===== config.mk =====
export PLATFORM = asap7
export DESIGN_NAME = fetch_stage_flat
export DESIGN_NICKNAME = d
export VERILOG_FILES = /design/src/rtl/fetch_stage_if.sv /design/src/rtl/fetch_stage.sv /design/src/flat_wrapper.sv
export SDC_FILE = /design/constraint.sdc
export NUM_CORES = 1
export LEC_CHECK = 0
export BUFFER_PORTS_ARGS = -buffer_cell BUFx2_ASAP7_75t_R
export CORE_MARGIN = 2.5
export CORE_UTILIZATION = 53
export CORNER = TC
export CTS_CLUSTER_DIAMETER = 25
export DETAILED_ROUTE_END_ITERATION = 8
export PLACE_DENSITY = 0.76
export SYNTH_ARGS = -nofsm -noshare
export SYNTH_HDL_FRONTEND = slang
export SYNTH_SLANG_ARGS = --single-unit
export TNS_END_PERCENT = 10

===== constraint.sdc =====
# times in ps, capacitances in fF
create_clock -name clk -period 701 [get_ports clk]
set_clock_uncertainty 10 [all_clocks]
set_input_delay 140.2 -clock clk [delete_from_list [all_inputs] [get_ports clk]]
set_output_delay 140.2 -clock clk [all_outputs]
set_load 5 [all_outputs]

===== src/rtl/fetch_stage_if.sv =====
// Fetch stage bus: instruction-memory request/response, decode handoff and redirect.
// The fetch stage takes the master view; the memory/decode environment takes the slave view.
interface fetch_stage_if;
  logic        imem_req_valid;
  logic        imem_req_ready;
  logic [31:0] imem_req_addr;
  logic        imem_rsp_valid;
  logic [31:0] imem_rsp_data;
  logic        instr_valid;
  logic        instr_ready;
  logic [31:0] instruction;
  logic [31:0] instr_pc;
  logic        redirect_valid;
  logic [31:0] redirect_pc;

  modport master (
    output imem_req_valid, imem_req_addr, instr_valid, instruction, instr_pc,
    input  imem_req_ready, imem_rsp_valid, imem_rsp_data, instr_ready,
    input  redirect_valid, redirect_pc
  );

  modport slave (
    input  imem_req_valid, imem_req_addr, instr_valid, instruction, instr_pc,
    output imem_req_ready, imem_rsp_valid, imem_rsp_data, instr_ready,
    output redirect_valid, redirect_pc
  );
endinterface


===== src/rtl/fetch_stage.sv =====
// Instruction fetch stage: drives the PC, issues in-order word reads, buffers returned words
// in a small FIFO for decode, predecodes J-type jumps and honours external redirects.
module fetch_stage #(
  parameter logic [31:0] RESET_PC = 32'h0000_0000,
  parameter int unsigned DEPTH    = 2
) (
  input logic           clk,
  input logic           rst,
  fetch_stage_if.master bus
);

  localparam int unsigned AW = $clog2(DEPTH);
  localparam int unsigned CW = $clog2(DEPTH) + 1;
  // Discard can accumulate across redirects, so it gets one extra bit to reach 2*DEPTH.
  localparam int unsigned DW = $clog2(2 * DEPTH) + 1;
  localparam int unsigned SW = DW + 1;

  logic [31:0]   r_pc;
  logic [CW-1:0] r_inflight;
  logic [DW-1:0] r_discard;
  logic [CW-1:0] r_count;
  logic [AW-1:0] r_rd_ptr;
  logic [AW-1:0] r_wr_ptr;
  logic [31:0]   r_last_instr;
  logic [31:0]   r_last_pc;
  logic [31:0]   r_mem_instr [DEPTH];
  logic [31:0]   r_mem_pc    [DEPTH];

  logic [CW:0]   w_occ_sum;
  logic          w_req_valid;
  logic          w_req_hs;
  logic          w_rsp_take;
  logic          w_rsp_drop;
  logic          w_rsp_word;
  logic [31:0]   w_rsp_pc;
  logic [31:0]   w_seq_pc;
  logic [31:0]   w_jump_target;
  logic          w_push;
  logic          w_jump;
  logic          w_head_valid;
  logic          w_pop;
  logic [CW-1:0] w_inflight_post;
  logic [DW-1:0] w_discard_post;
  logic [SW-1:0] w_discard_sum;
  logic [DW-1:0] w_discard_sat;
  logic [31:0]   w_pc_next;
  logic [CW-1:0] w_inflight_next;
  logic [DW-1:0] w_discard_next;
  logic [31:0]   w_instruction;
  logic [31:0]   w_instr_pc;

  // Handshake decode, response classification and J-type predecode.
  always_comb begin
    w_occ_sum    = (CW + 1)'(r_count) + (CW + 1)'(r_inflight);
    w_req_valid  = !rst && !bus.redirect_valid && (w_occ_sum < (CW + 1)'(DEPTH));
    w_req_hs     = w_req_valid && bus.imem_req_ready;
    w_rsp_take   = bus.imem_rsp_valid && ((r_inflight != '0) || (r_discard != '0));
    // Stale words are always older than live ones, so they are consumed first.
    w_rsp_drop   = w_rsp_take && (r_discard != '0);
    w_rsp_word   = w_rsp_take && (r_discard == '0);
    // Live in-flight requests are consecutive words ending just below the PC.
    w_rsp_pc     = r_pc - (32'(r_inflight) << 2);
    w_seq_pc     = w_rsp_pc + 32'd4;
    w_jump_target = (w_seq_pc & 32'hF000_0000) | {4'b0000, bus.imem_rsp_data[25:0], 2'b00};
    w_push       = w_rsp_word && !bus.redirect_valid;
    w_jump       = w_push && (bus.imem_rsp_data[31:26] == 6'b000010);
    w_head_valid = (r_count != '0);
    w_pop        = w_head_valid && bus.instr_ready && !bus.redirect_valid;
  end

  // Next PC and in-flight/discard accounting; redirect outranks a jump outranks sequential.
  always_comb begin
    w_inflight_post = r_inflight - CW'(w_rsp_word);
    w_discard_post  = r_discard - DW'(w_rsp_drop);
    // A request accepted alongside a jump already targets the wrong path.
    w_discard_sum   = SW'(w_discard_post) + SW'(w_inflight_post) + SW'(w_req_hs);
    w_discard_sat   = (w_discard_sum > SW'(2 * DEPTH)) ? DW'(2 * DEPTH)
                                                       : w_discard_sum[DW-1:0];
    w_pc_next       = r_pc;
    w_inflight_next = w_inflight_post + CW'(w_req_hs);
    w_discard_next  = w_discard_post;
    if (bus.redirect_valid) begin
      w_pc_next       = bus.redirect_pc & 32'hFFFF_FFFC;
      w_inflight_next = '0;
      w_discard_next  = w_discard_sat;
    end else if (w_jump) begin
      w_pc_next       = w_jump_target;
      w_inflight_next = '0;
      w_discard_next  = w_discard_sat;
    end else if (w_req_hs) begin
      w_pc_next       = r_pc + 32'd4;
    end
  end

  // Head of the buffer, or the last shown value once the buffer is empty.
  always_comb begin
    w_instruction = w_head_valid ? r_mem_instr[r_rd_ptr] : r_last_instr;
    w_instr_pc    = w_head_valid ? r_mem_pc[r_rd_ptr]    : r_last_pc;
  end

  // PC and request/discard counters.
  always_ff @(posedge clk or posedge rst) begin
    if (rst) begin
      r_pc       <= RESET_PC;
      r_inflight <= '0;
      r_discard  <= '0;
    end else begin
      r_pc       <= w_pc_next;
      r_inflight <= w_inflight_next;
      r_discard  <= w_discard_next;
    end
  end

  // Buffer pointers, occupancy and the held output value.
  always_ff @(posedge clk or posedge rst) begin
    if (rst) begin
      r_count      <= '0;
      r_rd_ptr     <= '0;
      r_wr_ptr     <= '0;
      r_last_instr <= '0;
      r_last_pc    <= '0;
    end else begin
      r_last_instr <= w_instruction;
      r_last_pc    <= w_instr_pc;
      if (bus.redirect_valid) begin
        r_count  <= '0;
        r_rd_ptr <= '0;
        r_wr_ptr <= '0;
      end else begin
        r_count <= r_count + CW'(w_push) - CW'(w_pop);
        if (w_push) r_wr_ptr <= r_wr_ptr + AW'(1);
        if (w_pop)  r_rd_ptr <= r_rd_ptr + AW'(1);
      end
    end
  end

  // Buffer storage; contents only matter while counted as occupied.
  always_ff @(posedge clk) begin
    if (w_push) begin
      r_mem_instr[r_wr_ptr] <= bus.imem_rsp_data;
      r_mem_pc[r_wr_ptr]    <= w_rsp_pc;
    end
  end

  assign bus.imem_req_valid = w_req_valid;
  assign bus.imem_req_addr  = r_pc;
  assign bus.instr_valid    = w_head_valid;
  assign bus.instruction    = w_instruction;
  assign bus.instr_pc       = w_instr_pc;

endmodule


===== src/flat_wrapper.sv =====
// flat-port wrapper written by rule: the top's interface ports become plain ports
module fetch_stage_flat 
#(
  parameter logic [31:0] RESET_PC = 32'h0000_0000,
  parameter int unsigned DEPTH    = 2
)
  (clk, rst, bus_imem_req_valid, bus_imem_req_addr, bus_instr_valid, bus_instruction, bus_instr_pc, bus_imem_req_ready, bus_imem_rsp_valid, bus_imem_rsp_data, bus_instr_ready, bus_redirect_valid, bus_redirect_pc);
  fetch_stage_if bus_i ();
  input logic clk;
  input logic rst;
  output wire logic [$bits(bus_i.imem_req_valid)-1:0] bus_imem_req_valid;
  output wire logic [$bits(bus_i.imem_req_addr)-1:0] bus_imem_req_addr;
  output wire logic [$bits(bus_i.instr_valid)-1:0] bus_instr_valid;
  output wire logic [$bits(bus_i.instruction)-1:0] bus_instruction;
  output wire logic [$bits(bus_i.instr_pc)-1:0] bus_instr_pc;
  input wire logic [$bits(bus_i.imem_req_ready)-1:0] bus_imem_req_ready;
  input wire logic [$bits(bus_i.imem_rsp_valid)-1:0] bus_imem_rsp_valid;
  input wire logic [$bits(bus_i.imem_rsp_data)-1:0] bus_imem_rsp_data;
  input wire logic [$bits(bus_i.instr_ready)-1:0] bus_instr_ready;
  input wire logic [$bits(bus_i.redirect_valid)-1:0] bus_redirect_valid;
  input wire logic [$bits(bus_i.redirect_pc)-1:0] bus_redirect_pc;
  assign bus_imem_req_valid = bus_i.imem_req_valid;
  assign bus_imem_req_addr = bus_i.imem_req_addr;
  assign bus_instr_valid = bus_i.instr_valid;
  assign bus_instruction = bus_i.instruction;
  assign bus_instr_pc = bus_i.instr_pc;
  assign bus_i.imem_req_ready = bus_imem_req_ready;
  assign bus_i.imem_rsp_valid = bus_imem_rsp_valid;
  assign bus_i.imem_rsp_data = bus_imem_rsp_data;
  assign bus_i.instr_ready = bus_instr_ready;
  assign bus_i.redirect_valid = bus_redirect_valid;
  assign bus_i.redirect_pc = bus_redirect_pc;
  fetch_stage #(.RESET_PC(RESET_PC), .DEPTH(DEPTH)) u_core (.clk(clk), .rst(rst), .bus(bus_i));
endmodule

==> flow_metrics.env, run 1 <==
export IMPL_status="finished, final reports clean"
export IMPL_ys_top_cells_by_area="DFFASRHQNx1 23%, DFFHQNx1 21%, AO21x1 12%"
export IMPL_ys_flop_type="DFFHQNx1"
export IMPL_synth_seq_cells=227
export IMPL_coreArea_um2=313.7
export IMPL_viasPerCell=7.373
export IMPL_clock_latency_ps=100
export IMPL_holdWs_ps=43.54
export IMPL_drt_total_wl_um=4022
export IMPL_p_per_area_mw_per_mm2=7712
export IMPL_grt_pass1_vias=10800
export IMPL_cts_resized=0
export IMPL_syn_avg_cell_area_um2=0.1312
export IMPL_power_leakage_uw=0.1511
export IMPL_rsz0062_at_grt="false"
export IMPL_cp_required_ps=551
export IMPL_row_count=65
export IMPL_cts_hold_buf=0
export IMPL_ant_nets=0
export IMPL_slew_headroom_pct=22.58
export IMPL_wl_per_cell_um=2.426
export IMPL_die_h_um=22.94
export IMPL_diodes=0
export IMPL_cap_violations=0
export IMPL_r2r_start="u_core.bus.imem_req_addr[2]"
export IMPL_max_freq_mhz=1699
export IMPL_synthCells=1301
export IMPL_cpPeakStageDelay_ps=117
export IMPL_setup_violations=0
export IMPL_tritoncts="done"
export IMPL_peakVddDrop_mv=1.826
export IMPL_yosysWarningCount=1
export IMPL_hold_viol_final=0
export IMPL_ys_seq_area_share_pct=44.07
export IMPL_path_clk_slew_ps=16
export IMPL_max_clock_path_buffers=3
export IMPL_wl_m2_um=1455
export IMPL_dieArea_um2=526.4
export IMPL_critPathLaunchType="flip-flop"
export IMPL_grt_pass1_wl_um=6130
export IMPL_fp_dieW_um=22.94
export IMPL_hold_path_class="in -> async"
export IMPL_startpoint="u_core.r_rd_ptr"
export IMPL_synth_top_area_share_pct=22.88
export IMPL_drive_above_1_share_pct=31.28
export IMPL_cts_buffers=27
export IMPL_critPathMaxFanout=112
export IMPL_wl_m3_um=1815
export IMPL_grt_max_degree=113
export IMPL_cpMaxStageDelayCell="DFFASRHQNx1"
export IMPL_finalCritPeriodShare_pct=83.98
export IMPL_finish_utilization_pct=61.22
export IMPL_dr_total_vias=12220
export IMPL_final_setup_tns_ps=0
export IMPL_portBuffers=163
export IMPL_finalCriticalPeriod_ps=588.7
export IMPL_arrival_ps=438
export IMPL_overflow=0
export IMPL_cts_sinks=227
export IMPL_place_congestion=0.5757
export IMPL_maxSlewViolCount=0
export IMPL_synth_top_area_cell="DFFASRHQNx1"
export IMPL_drcViolationCount=0
export IMPL_tightest_slew_ps=247.7
export IMPL_fin_nets=1580
export IMPL_stdcell_count=1658
export IMPL_syn_area_um2=170.7
export IMPL_pin_count=168
export IMPL_crit_type="reg -> out"
export IMPL_synthArstFlopShare_pct=45.37
export IMPL_cts_root_buf="BUFx4"
export IMPL_cts_setup_buffers=0
export IMPL_dr_first_iter_drc_count=390
export IMPL_drt_first_pass_iters=4
export IMPL_dp_hpwl_um=2925
export IMPL_area_growth_pct=12.53
export IMPL_placed_cells=1608
export IMPL_cts_htree_levels=1
export IMPL_globalRouteTotalUtil_pct=8.902
export IMPL_crit_path_end_kind="primary output"
export IMPL_path_cells="BUFx24 > NAND2x1 > OA211x2 > AO21x1 > BUFx2"
export IMPL_synth_cell_types=34
export IMPL_start_util_pct=54.40
export IMPL_routed_wl_m4_um=581
layout by cell type, fill, tap and decap left out, types with 3 or more instances in the layout:
master / n
AND2x2: 79
AND3x1: 22
AND4x1: 25
AND5x1: 8
AO21x1: 229
AO221x1: 9
AOI21x1: 11
BUFx2: 173
BUFx3: 11
BUFx4: 4
BUFx4f: 8
BUFx8: 24
DFFASRHQNx1: 103
DFFHQNx1: 124
FAx1: 3
INVx1: 167
NAND2x1: 84
NAND3x1: 3
NOR2x1: 89
NOR3x1: 3
OA211x2: 88
OA21x2: 14
OA222x2: 3
OA22x2: 3
OA31x2: 3
OAI21x1: 15
OR2x2: 12
OR3x1: 28
OR4x1: 13
OR5x1: 5
TIEHIx1: 103
XNOR2x2: 46
cell type report:
type | instances | area (µm²)
inverters | 169 | 7.436
repair buffers | 176 | 13.43
clock inverters | 1 | 0.07290
multi-input cells | 801 | 80.41
flip-flops and latches | 227 | 75.20
fillers | 1660 | 121.6
well taps | 130 | 3.791
tie cells | 105 | 4.593
clock buffers | 49 | 7.115
cell families after synthesis:
group	count (synthesis)	share of synthesized area [%]
compound gates	379	22.43
other cells	2	0.05126
buf+inv	271	8.765
simple gates	371	19.82
flops	227	44.07
xor+xnor	48	4.511
fa+ha+maj	3	0.3588
power by group:
group | internal (µW) | switching, µW
Clock | 186 | 136
Sequential | 571 | 84.6
Combinational | 220 | 283
Total | 977 | 504
metal layers:
| layer | GRT usage, % | part of all wire (%) | vias to the layer above |
|---|---|---|---|
| M6 | 0 | 0 | 0 |
| M2 | 20.31 | 36 | 6604 |
| M5 | 2.380 | 4.2 | 0 |
| M7 | 0 | 0 | - |
| M4 | 4.045 | 14 | 141 |
| M3 | 16.83 | 45 | 854 |
| M1 | - | - | 4625 |
registers in the layout, indices dropped and copies added (netlist names):
register	flops
u_core.r_count	2
u_core.r_mem_pc	60
u_core.r_last_instr	32
u_core.bus.imem_req_addr	30
u_core.r_last_pc	32
u_core.r_inflight	2
u_core.r_wr_ptr	1
u_core.r_discard	3
u_core.r_mem_instr	64
u_core.r_rd_ptr	1
critical path: cells and delay by family, from the launching register on:
| kind | cells | cell delay, ps |
|---|---|---|
| AOI/OAI and AO/OA | 2 | 71 |
| buffers and inverters | 2 | 93 |
| and+or+nand+nor | 1 | 16 |
| DFF | 1 | 117 |
stage by stage:
stage / power [µW] / worst slack (ps) / area (µm²)
global route: 1530 / 83.61 / 192.0
detailed placement: 1172 / 121.8 / 184.9
finish: 1481 / 112.3 / 192.0
floorplan: 1048 / 74.65 / 175.2
global placement: 1166 / 120.6 / 184.9
CTS: 1489 / 115.9 / 192.0
cells in the mapped netlist, types with 5 or more instances:
cell / instances
AND2x2: 79
AND3x1: 22
AND4x1: 25
AND5x1: 8
AO21x1: 229
AO221x1: 9
AOI21x1: 11
BUFx2: 97
DFFASRHQNx1: 103
DFFHQNx1: 124
INVx1: 169
NAND2x1: 84
NOR2x1: 89
OA211x2: 88
OA21x2: 14
OAI21x1: 15
OR2x2: 12
OR3x1: 28
OR4x1: 13
OR5x1: 5
XNOR2x2: 46
path summary, 6_finish.rpt:
path	end	slack [ps]	cells after the start
setup / recovery	bus_instr_pc[23]	112	5
min in group clk	u_core.r_last_pc[1]	46	1
setup reg to reg	u_core.bus.imem_req_addr[29]	133	12
hold reg to reg	u_core.r_last_pc[1]	46	1
max in group asynchronous	u_core.r_count[0]	455	3
hold / removal	u_core.r_last_instr[26]	44	2
Note: power is estimated with default switching activity, not from simulation.
==> run 2: changes to the inputs <==
ABC_AREA = 1   (was default)
CORE_UTILIZATION = 54   (was 53)
PLACE_DENSITY = 0.77   (was 0.76)
clock period = 500 ps   (was 701 ps; I/O delays follow)
==> flow_metrics.env, run 2 <==
export IMPL_status="finished, final reports clean"
export IMPL_viasPerCell=7.200
export IMPL_synth_seq_cells=227
export IMPL_final_setup_tns_ps=0
export IMPL_place_congestion=0.5938
export IMPL_ys_seq_area_share_pct=41.43
export IMPL_max_freq_mhz=2070
export IMPL_synthArstFlopShare_pct=45.37
export IMPL_ys_top_cells_by_area="DFFASRHQNx1 22%, DFFHQNx1 20%, NOR2x1 9.5%"
export IMPL_slew_headroom_pct=16.87
export IMPL_layout_commonest_cell="NOR2x1"
export IMPL_cap_violations=0
export IMPL_pin_count=168
export IMPL_critPathMaxFanout=33
export IMPL_finalCritPeriodShare_pct=96.64
export IMPL_dp_hpwl_um=3188
export IMPL_worst_slack_ps=16.81
export IMPL_dpl_cell_area_um2=197.5
export IMPL_power_leakage_uw=0.1579
export IMPL_grt_max_degree=104
export IMPL_synth_most_common_cell="NOR2x1"
export IMPL_cts_sinks=227
export IMPL_fp_dieW_um=23.33
export IMPL_maxSlewViolCount=0
export IMPL_grt_pass1_wl_um=6499
export IMPL_synth_top_area_cell="DFFASRHQNx1"
export IMPL_largest_reg_flops=64
export IMPL_holdWs_ps=9.418
export IMPL_drt_first_pass_iters=4
export IMPL_yosysWarningCount=1
export IMPL_tritoncts="done"
export IMPL_arrival_ps=373
export IMPL_finalCriticalPeriod_ps=483.2
export IMPL_globalRouteTotalUtil_pct=9.331
export IMPL_diodes=0
export IMPL_hold_viol_final=0
export IMPL_syn_avg_cell_area_um2=0.1323
export IMPL_path_clk_slew_ps=16
export IMPL_final_cell_mix="197 x NOR2x1, 172 x BUFx2, 161 x AO21x1"
export IMPL_drt_total_wl_um=4290
export IMPL_dr_first_iter_drc_count=243
export IMPL_crit_type="reg -> out"
export IMPL_crit_path_end_kind="primary output"
export IMPL_dieArea_um2=544.4
export IMPL_synth_common_cells="197 x NOR2x1, 161 x AO21x1, 146 x NAND2x1"
export IMPL_grt_pass1_vias=11500
export IMPL_cts_root_buf="BUFx4"
export IMPL_cts_htree_levels=1
export IMPL_stdcell_area_um2=205.8
export IMPL_ys_flop_type="DFFHQNx1"
export IMPL_portBuffers=163
export IMPL_p_per_area_mw_per_mm2=10720
export IMPL_area_growth_pct=13.37
export IMPL_cp_required_ps=390
export IMPL_max_clock_path_buffers=3
export IMPL_rsz0062_at_grt="false"
export IMPL_drcViolationCount=0
export IMPL_row_count=67
export IMPL_hold_path_class="in -> reg"
export IMPL_drive_above_1_share_pct=26.66
export IMPL_wl_per_cell_um=2.440
export IMPL_synthCells=1372
export IMPL_overflow=0
export IMPL_synth_cell_types=40
export IMPL_start_util_pct=54.97
export IMPL_cts_setup_buffers=0
export IMPL_fin_nets=1674
export IMPL_ant_nets=0
export IMPL_dr_total_vias=12660
export IMPL_reg_largest_list="u_core.r_mem_instr x64, u_core.r_mem_pc x60"
export IMPL_synth_top_area_share_pct=21.51
export IMPL_coreArea_um2=330.2
export IMPL_clock_latency_ps=102
export IMPL_setup_violations=0
export IMPL_critPathLaunchType="flip-flop"
export IMPL_tightest_slew_ps=266.0
export IMPL_peakVddDrop_mv=2.756
export IMPL_cts_buffers=29
export IMPL_p_total_uw=2206
export IMPL_place_ws_ps=31.60
export IMPL_top_register="u_core.r_mem_instr"
export IMPL_syn_area_um2=181.5
export IMPL_die_h_um=23.33
run 2: changes by cell type in the layout (fill, tap and decap cells not counted), sizes merged, moves of 28 or more:
| cell | delta |
|---|---|
| OA21 | +80 |
| AOI22 | +62 |
| NAND2 | +72 |
| XNOR2 | -45 |
| NOR2 | +116 |
| AO21 | -68 |
| XOR2 | +28 |
| OA211 | -85 |
| AND2 | -55 |
run 2: path summary, 6_finish.rpt:
check,startpoint,cells past startpoint,endpoint,slack [ps]
min,bus_redirect_pc[7],3,u_core.bus.imem_req_addr[7],9
max reg2reg,u_core.r_inflight[0],18,u_core.bus.imem_req_addr[28],34
max in group asynchronous,rst,3,u_core.bus.imem_req_addr[25],364
min in group asynchronous,rst,3,u_core.r_last_pc[25],20
min reg2reg,u_core.r_mem_pc[1][16],1,u_core.r_mem_pc[1][16],42
max,u_core.r_count[0],6,bus_instr_pc[26],17
run 2: final cells by class:
| class | instances | area, µm² |
|---|---|---|
| tap | 134 | 3.907 |
| timing repair buffer | 189 | 14.86 |
| fill | 1727 | 124.4 |
| multi-input combinational | 899 | 92.25 |
| inverter | 150 | 6.853 |
| sequential | 227 | 75.20 |
| clock buffer | 51 | 7.902 |
| tie | 105 | 4.593 |
| clock inverter | 3 | 0.2187 |
run 2: repair_timing:
action,in CTS,in global routing
setup endpoints to repair,0,60
hold buffers,0,0
gates resized for setup,0,4
endpoints found under the hold margin,0,0
run 2: cell families after synthesis:
kind of cell / after synthesis / synth area share [%]
AO/OA/AOI/OAI: 398 / 23.38
flip-flops: 227 / 41.43
other: 2 / 0.04820
XOR/XNOR: 31 / 2.739
buffers and inverters: 244 / 7.695
adder cells (fa/ha/maj): 3 / 0.3374
AND/OR/NAND/NOR: 467 / 24.36
run 2: layer usage:
layer | wire length, µm | track usage [%] | vias up
M7 | 0 | 0 | -
M6 | 0 | 0 | 0
M5 | 168 | 2.163 | 0
M4 | 620 | 4.668 | 120
M3 | 1935 | 17.82 | 787
M2 | 1565 | 21.00 | 6922
M1 | - | - | 4829
run 2: critical path, stage by stage, from the launching register on:
cell and delay [ps]:
DFFASRHQNx1 75, AND2x2 35, INVx3 23, BUFx10 38, OA21x2 31, AOI22x1 13, BUFx2 37
run 2: report_power, final:
part / switching [µW] / internal, µW
clock network: 200 / 299
logic: 469 / 324
registers: 116 / 798
run 2: through the flow:
stage                     cells  utilization [%]
after floorplan            1475                -
after global placement     1704            59.83
after detailed placement   1704            59.83
after CTS                  1758            62.28
after global routing       1758            62.32
final                      1758            62.32
==> run 3: changes to the inputs <==
CORE_UTILIZATION = 45   (was 54)
PLACE_DENSITY = 0.66   (was 0.77)
==> flow_metrics.env, run 3 (synthesis results as in run 2) <==
export IMPL_wl_per_cell_um=2.533
export IMPL_holdWs_ps=9.438
export IMPL_reg2reg_to="u_core.bus.imem_req_addr[28]"
export IMPL_cts_htree_levels=1
export IMPL_p_per_area_mw_per_mm2=10590
export IMPL_ant_nets=0
export IMPL_finalCriticalPeriod_ps=494.1
export IMPL_hold_path_cell_count=3
export IMPL_largest_reg_flops=64
export IMPL_drt_total_wl_um=4486
export IMPL_critPathMaxFanout=64
export IMPL_die_h_um=25.08
export IMPL_crit_path_end_kind="primary output"
export IMPL_grt_busiest_layer="M2"
export IMPL_p_total_uw=2180
export IMPL_top_register="u_core.r_mem_instr"
export IMPL_tritoncts="done"
export IMPL_power_leakage_uw=0.1573
export IMPL_drcViolationCount=0
export IMPL_dp_hpwl_um=3303
export IMPL_max_freq_mhz=2024
export IMPL_wl_m2_um=1704
export IMPL_hold_viol_final=0
export IMPL_r2r_cells=17
export IMPL_hold_path_class="in -> reg"
export IMPL_dr_total_vias=12610
export IMPL_cts_buffers=28
export IMPL_routed_wl_m4_um=577
export IMPL_row_count=73
export IMPL_wl_m3_um=2059
export IMPL_rsz0062_at_grt="false"
export IMPL_finalCritPeriodShare_pct=98.83
export IMPL_tightest_slew_ps=258.0
export IMPL_use_m2_pct=18.42
export IMPL_pin_count=168
export IMPL_dieArea_um2=629.2
export IMPL_overflow=0
export IMPL_arrival_ps=384
export IMPL_status="finished, final reports clean"
export IMPL_use_m3_pct=15.91
export IMPL_diodes=0
export IMPL_path_clk_slew_ps=16
export IMPL_peakVddDrop_mv=2.549
export IMPL_clock_latency_ps=103
export IMPL_setup_violations=0
export IMPL_fp_dieW_um=25.08
export IMPL_cp_required_ps=390
export IMPL_dr_first_iter_drc_count=227
export IMPL_worstHoldEndpoint="u_core.bus.imem_req_addr[7]"
export IMPL_crit_type="reg -> out"
export IMPL_area_growth_pct=13.36
export IMPL_grt_max_degree=104
export IMPL_critPathLaunchType="flip-flop"
export IMPL_place_congestion=0.5775
export IMPL_maxSlewViolCount=0
export IMPL_viasPerCell=7.117
export IMPL_final_setup_tns_ps=0
export IMPL_grt_pass1_vias=11460
export IMPL_reg_largest_list="u_core.r_mem_instr x64, u_core.r_mem_pc x60"
export IMPL_coreArea_um2=394.9
export IMPL_cap_violations=0
export IMPL_globalRouteTotalUtil_pct=8.240
export IMPL_r2r_start="u_core.r_inflight[0]"
export IMPL_cts_root_buf="BUFx4"
export IMPL_rrSetupSlack_ps=28
export IMPL_portBuffers=163
export IMPL_hp_start="bus_redirect_pc[7]"
export IMPL_max_clock_path_buffers=3
export IMPL_cts_sinks=227
export IMPL_slew_headroom_pct=19.39
export IMPL_layout_commonest_cell="NOR2x1"
export IMPL_grt_pass1_wl_um=6675
export IMPL_final_cell_mix="197 x NOR2x1, 175 x BUFx2, 161 x AO21x1"
export IMPL_start_util_pct=45.97
export IMPL_fin_nets=1676
export IMPL_drt_first_pass_iters=4
export IMPL_drive_above_1_share_pct=26.71
export IMPL_grtUsagem4_pct=4.148
==> run 3: changes by cell type in the layout (fill, tap and decap cells not counted) <==
cell    previous run  this run
BUFx10             5         2
BUFx3             16        19
BUFx8             26        29
BUFx4f             6         5
BUFx24             2         1
BUFx2            172       175
BUFx4              5         3
BUFx6f             8         9
INVx3              8         5
INVx2              7         8
==> run 3: metal layers <==
layer  part of all wire, %  up-vias
M1                       -     4832
M7                       0        -
M6                       0        0
M2                      38     6944
M5                     3.2        0
M3                      46      705
M4                      13      124
==> run 3: how the worst max path moves through the flow <==
stage,slack [ps],start,to,cells past startpoint
after floorplan,8,u_core.bus.imem_req_addr[3],u_core.bus.imem_req_addr[29],15
after global placement,26,u_core.r_inflight[0],u_core.bus.imem_req_addr[29],16
after detailed placement,20,u_core.r_inflight[0],u_core.bus.imem_req_addr[28],18
after CTS,18,u_core.r_inflight[0],u_core.bus.imem_req_addr[28],18
after global routing,3,u_core.r_count[0],bus_instruction[5],6
final,6,u_core.r_count[0],bus_instruction[5],4
==> run 3: through the flow <==
stage               instance area (µm²)  cells  setup WS (ps)  util (%)
global placement                  197.6   1714          26.30     50.05
CTS                               205.2   1766          17.99     51.97
global route                      205.8   1771          2.662     52.11
floorplan                         186.1   1475          8.237         -
detailed placement                197.6   1714          20.01     50.05
finish                            205.8   1771          5.869     52.11
==> run 3: power by group <==
group | switching [µW] | leakage, µW | internal [µW]
clock network | 194 | 0.00995 | 277
logic | 472 | 0.101 | 324
registers | 114 | 0.0463 | 798
total | 780 | 0.157 | 1400
==> run 3: what timing repair did <==
action,4_1_cts,5_1_grt
resized for setup,0,1
hold buffers,0,0
setup buffers,0,5
setup endpoints to repair,0,16
==> run 3: area by class of cell <==
type / instances / area [µm²]
flip-flops and latches: 227 / 75.20
clock inverters: 1 / 0.07290
tie cells: 105 / 4.593
inverters: 150 / 6.838
clock buffers: 51 / 7.509
repair buffers: 192 / 15.03
well taps: 146 / 4.257
fillers: 2158 / 189.1
multi-input cells: 899 / 92.25
==> run 3: worst max-delay path, stage by stage (launching register included) <==
cell and delay [ps]:
DFFASRHQNx1 70, AND2x2 32, BUFx8 52, AOI22x1 41, BUFx2 40
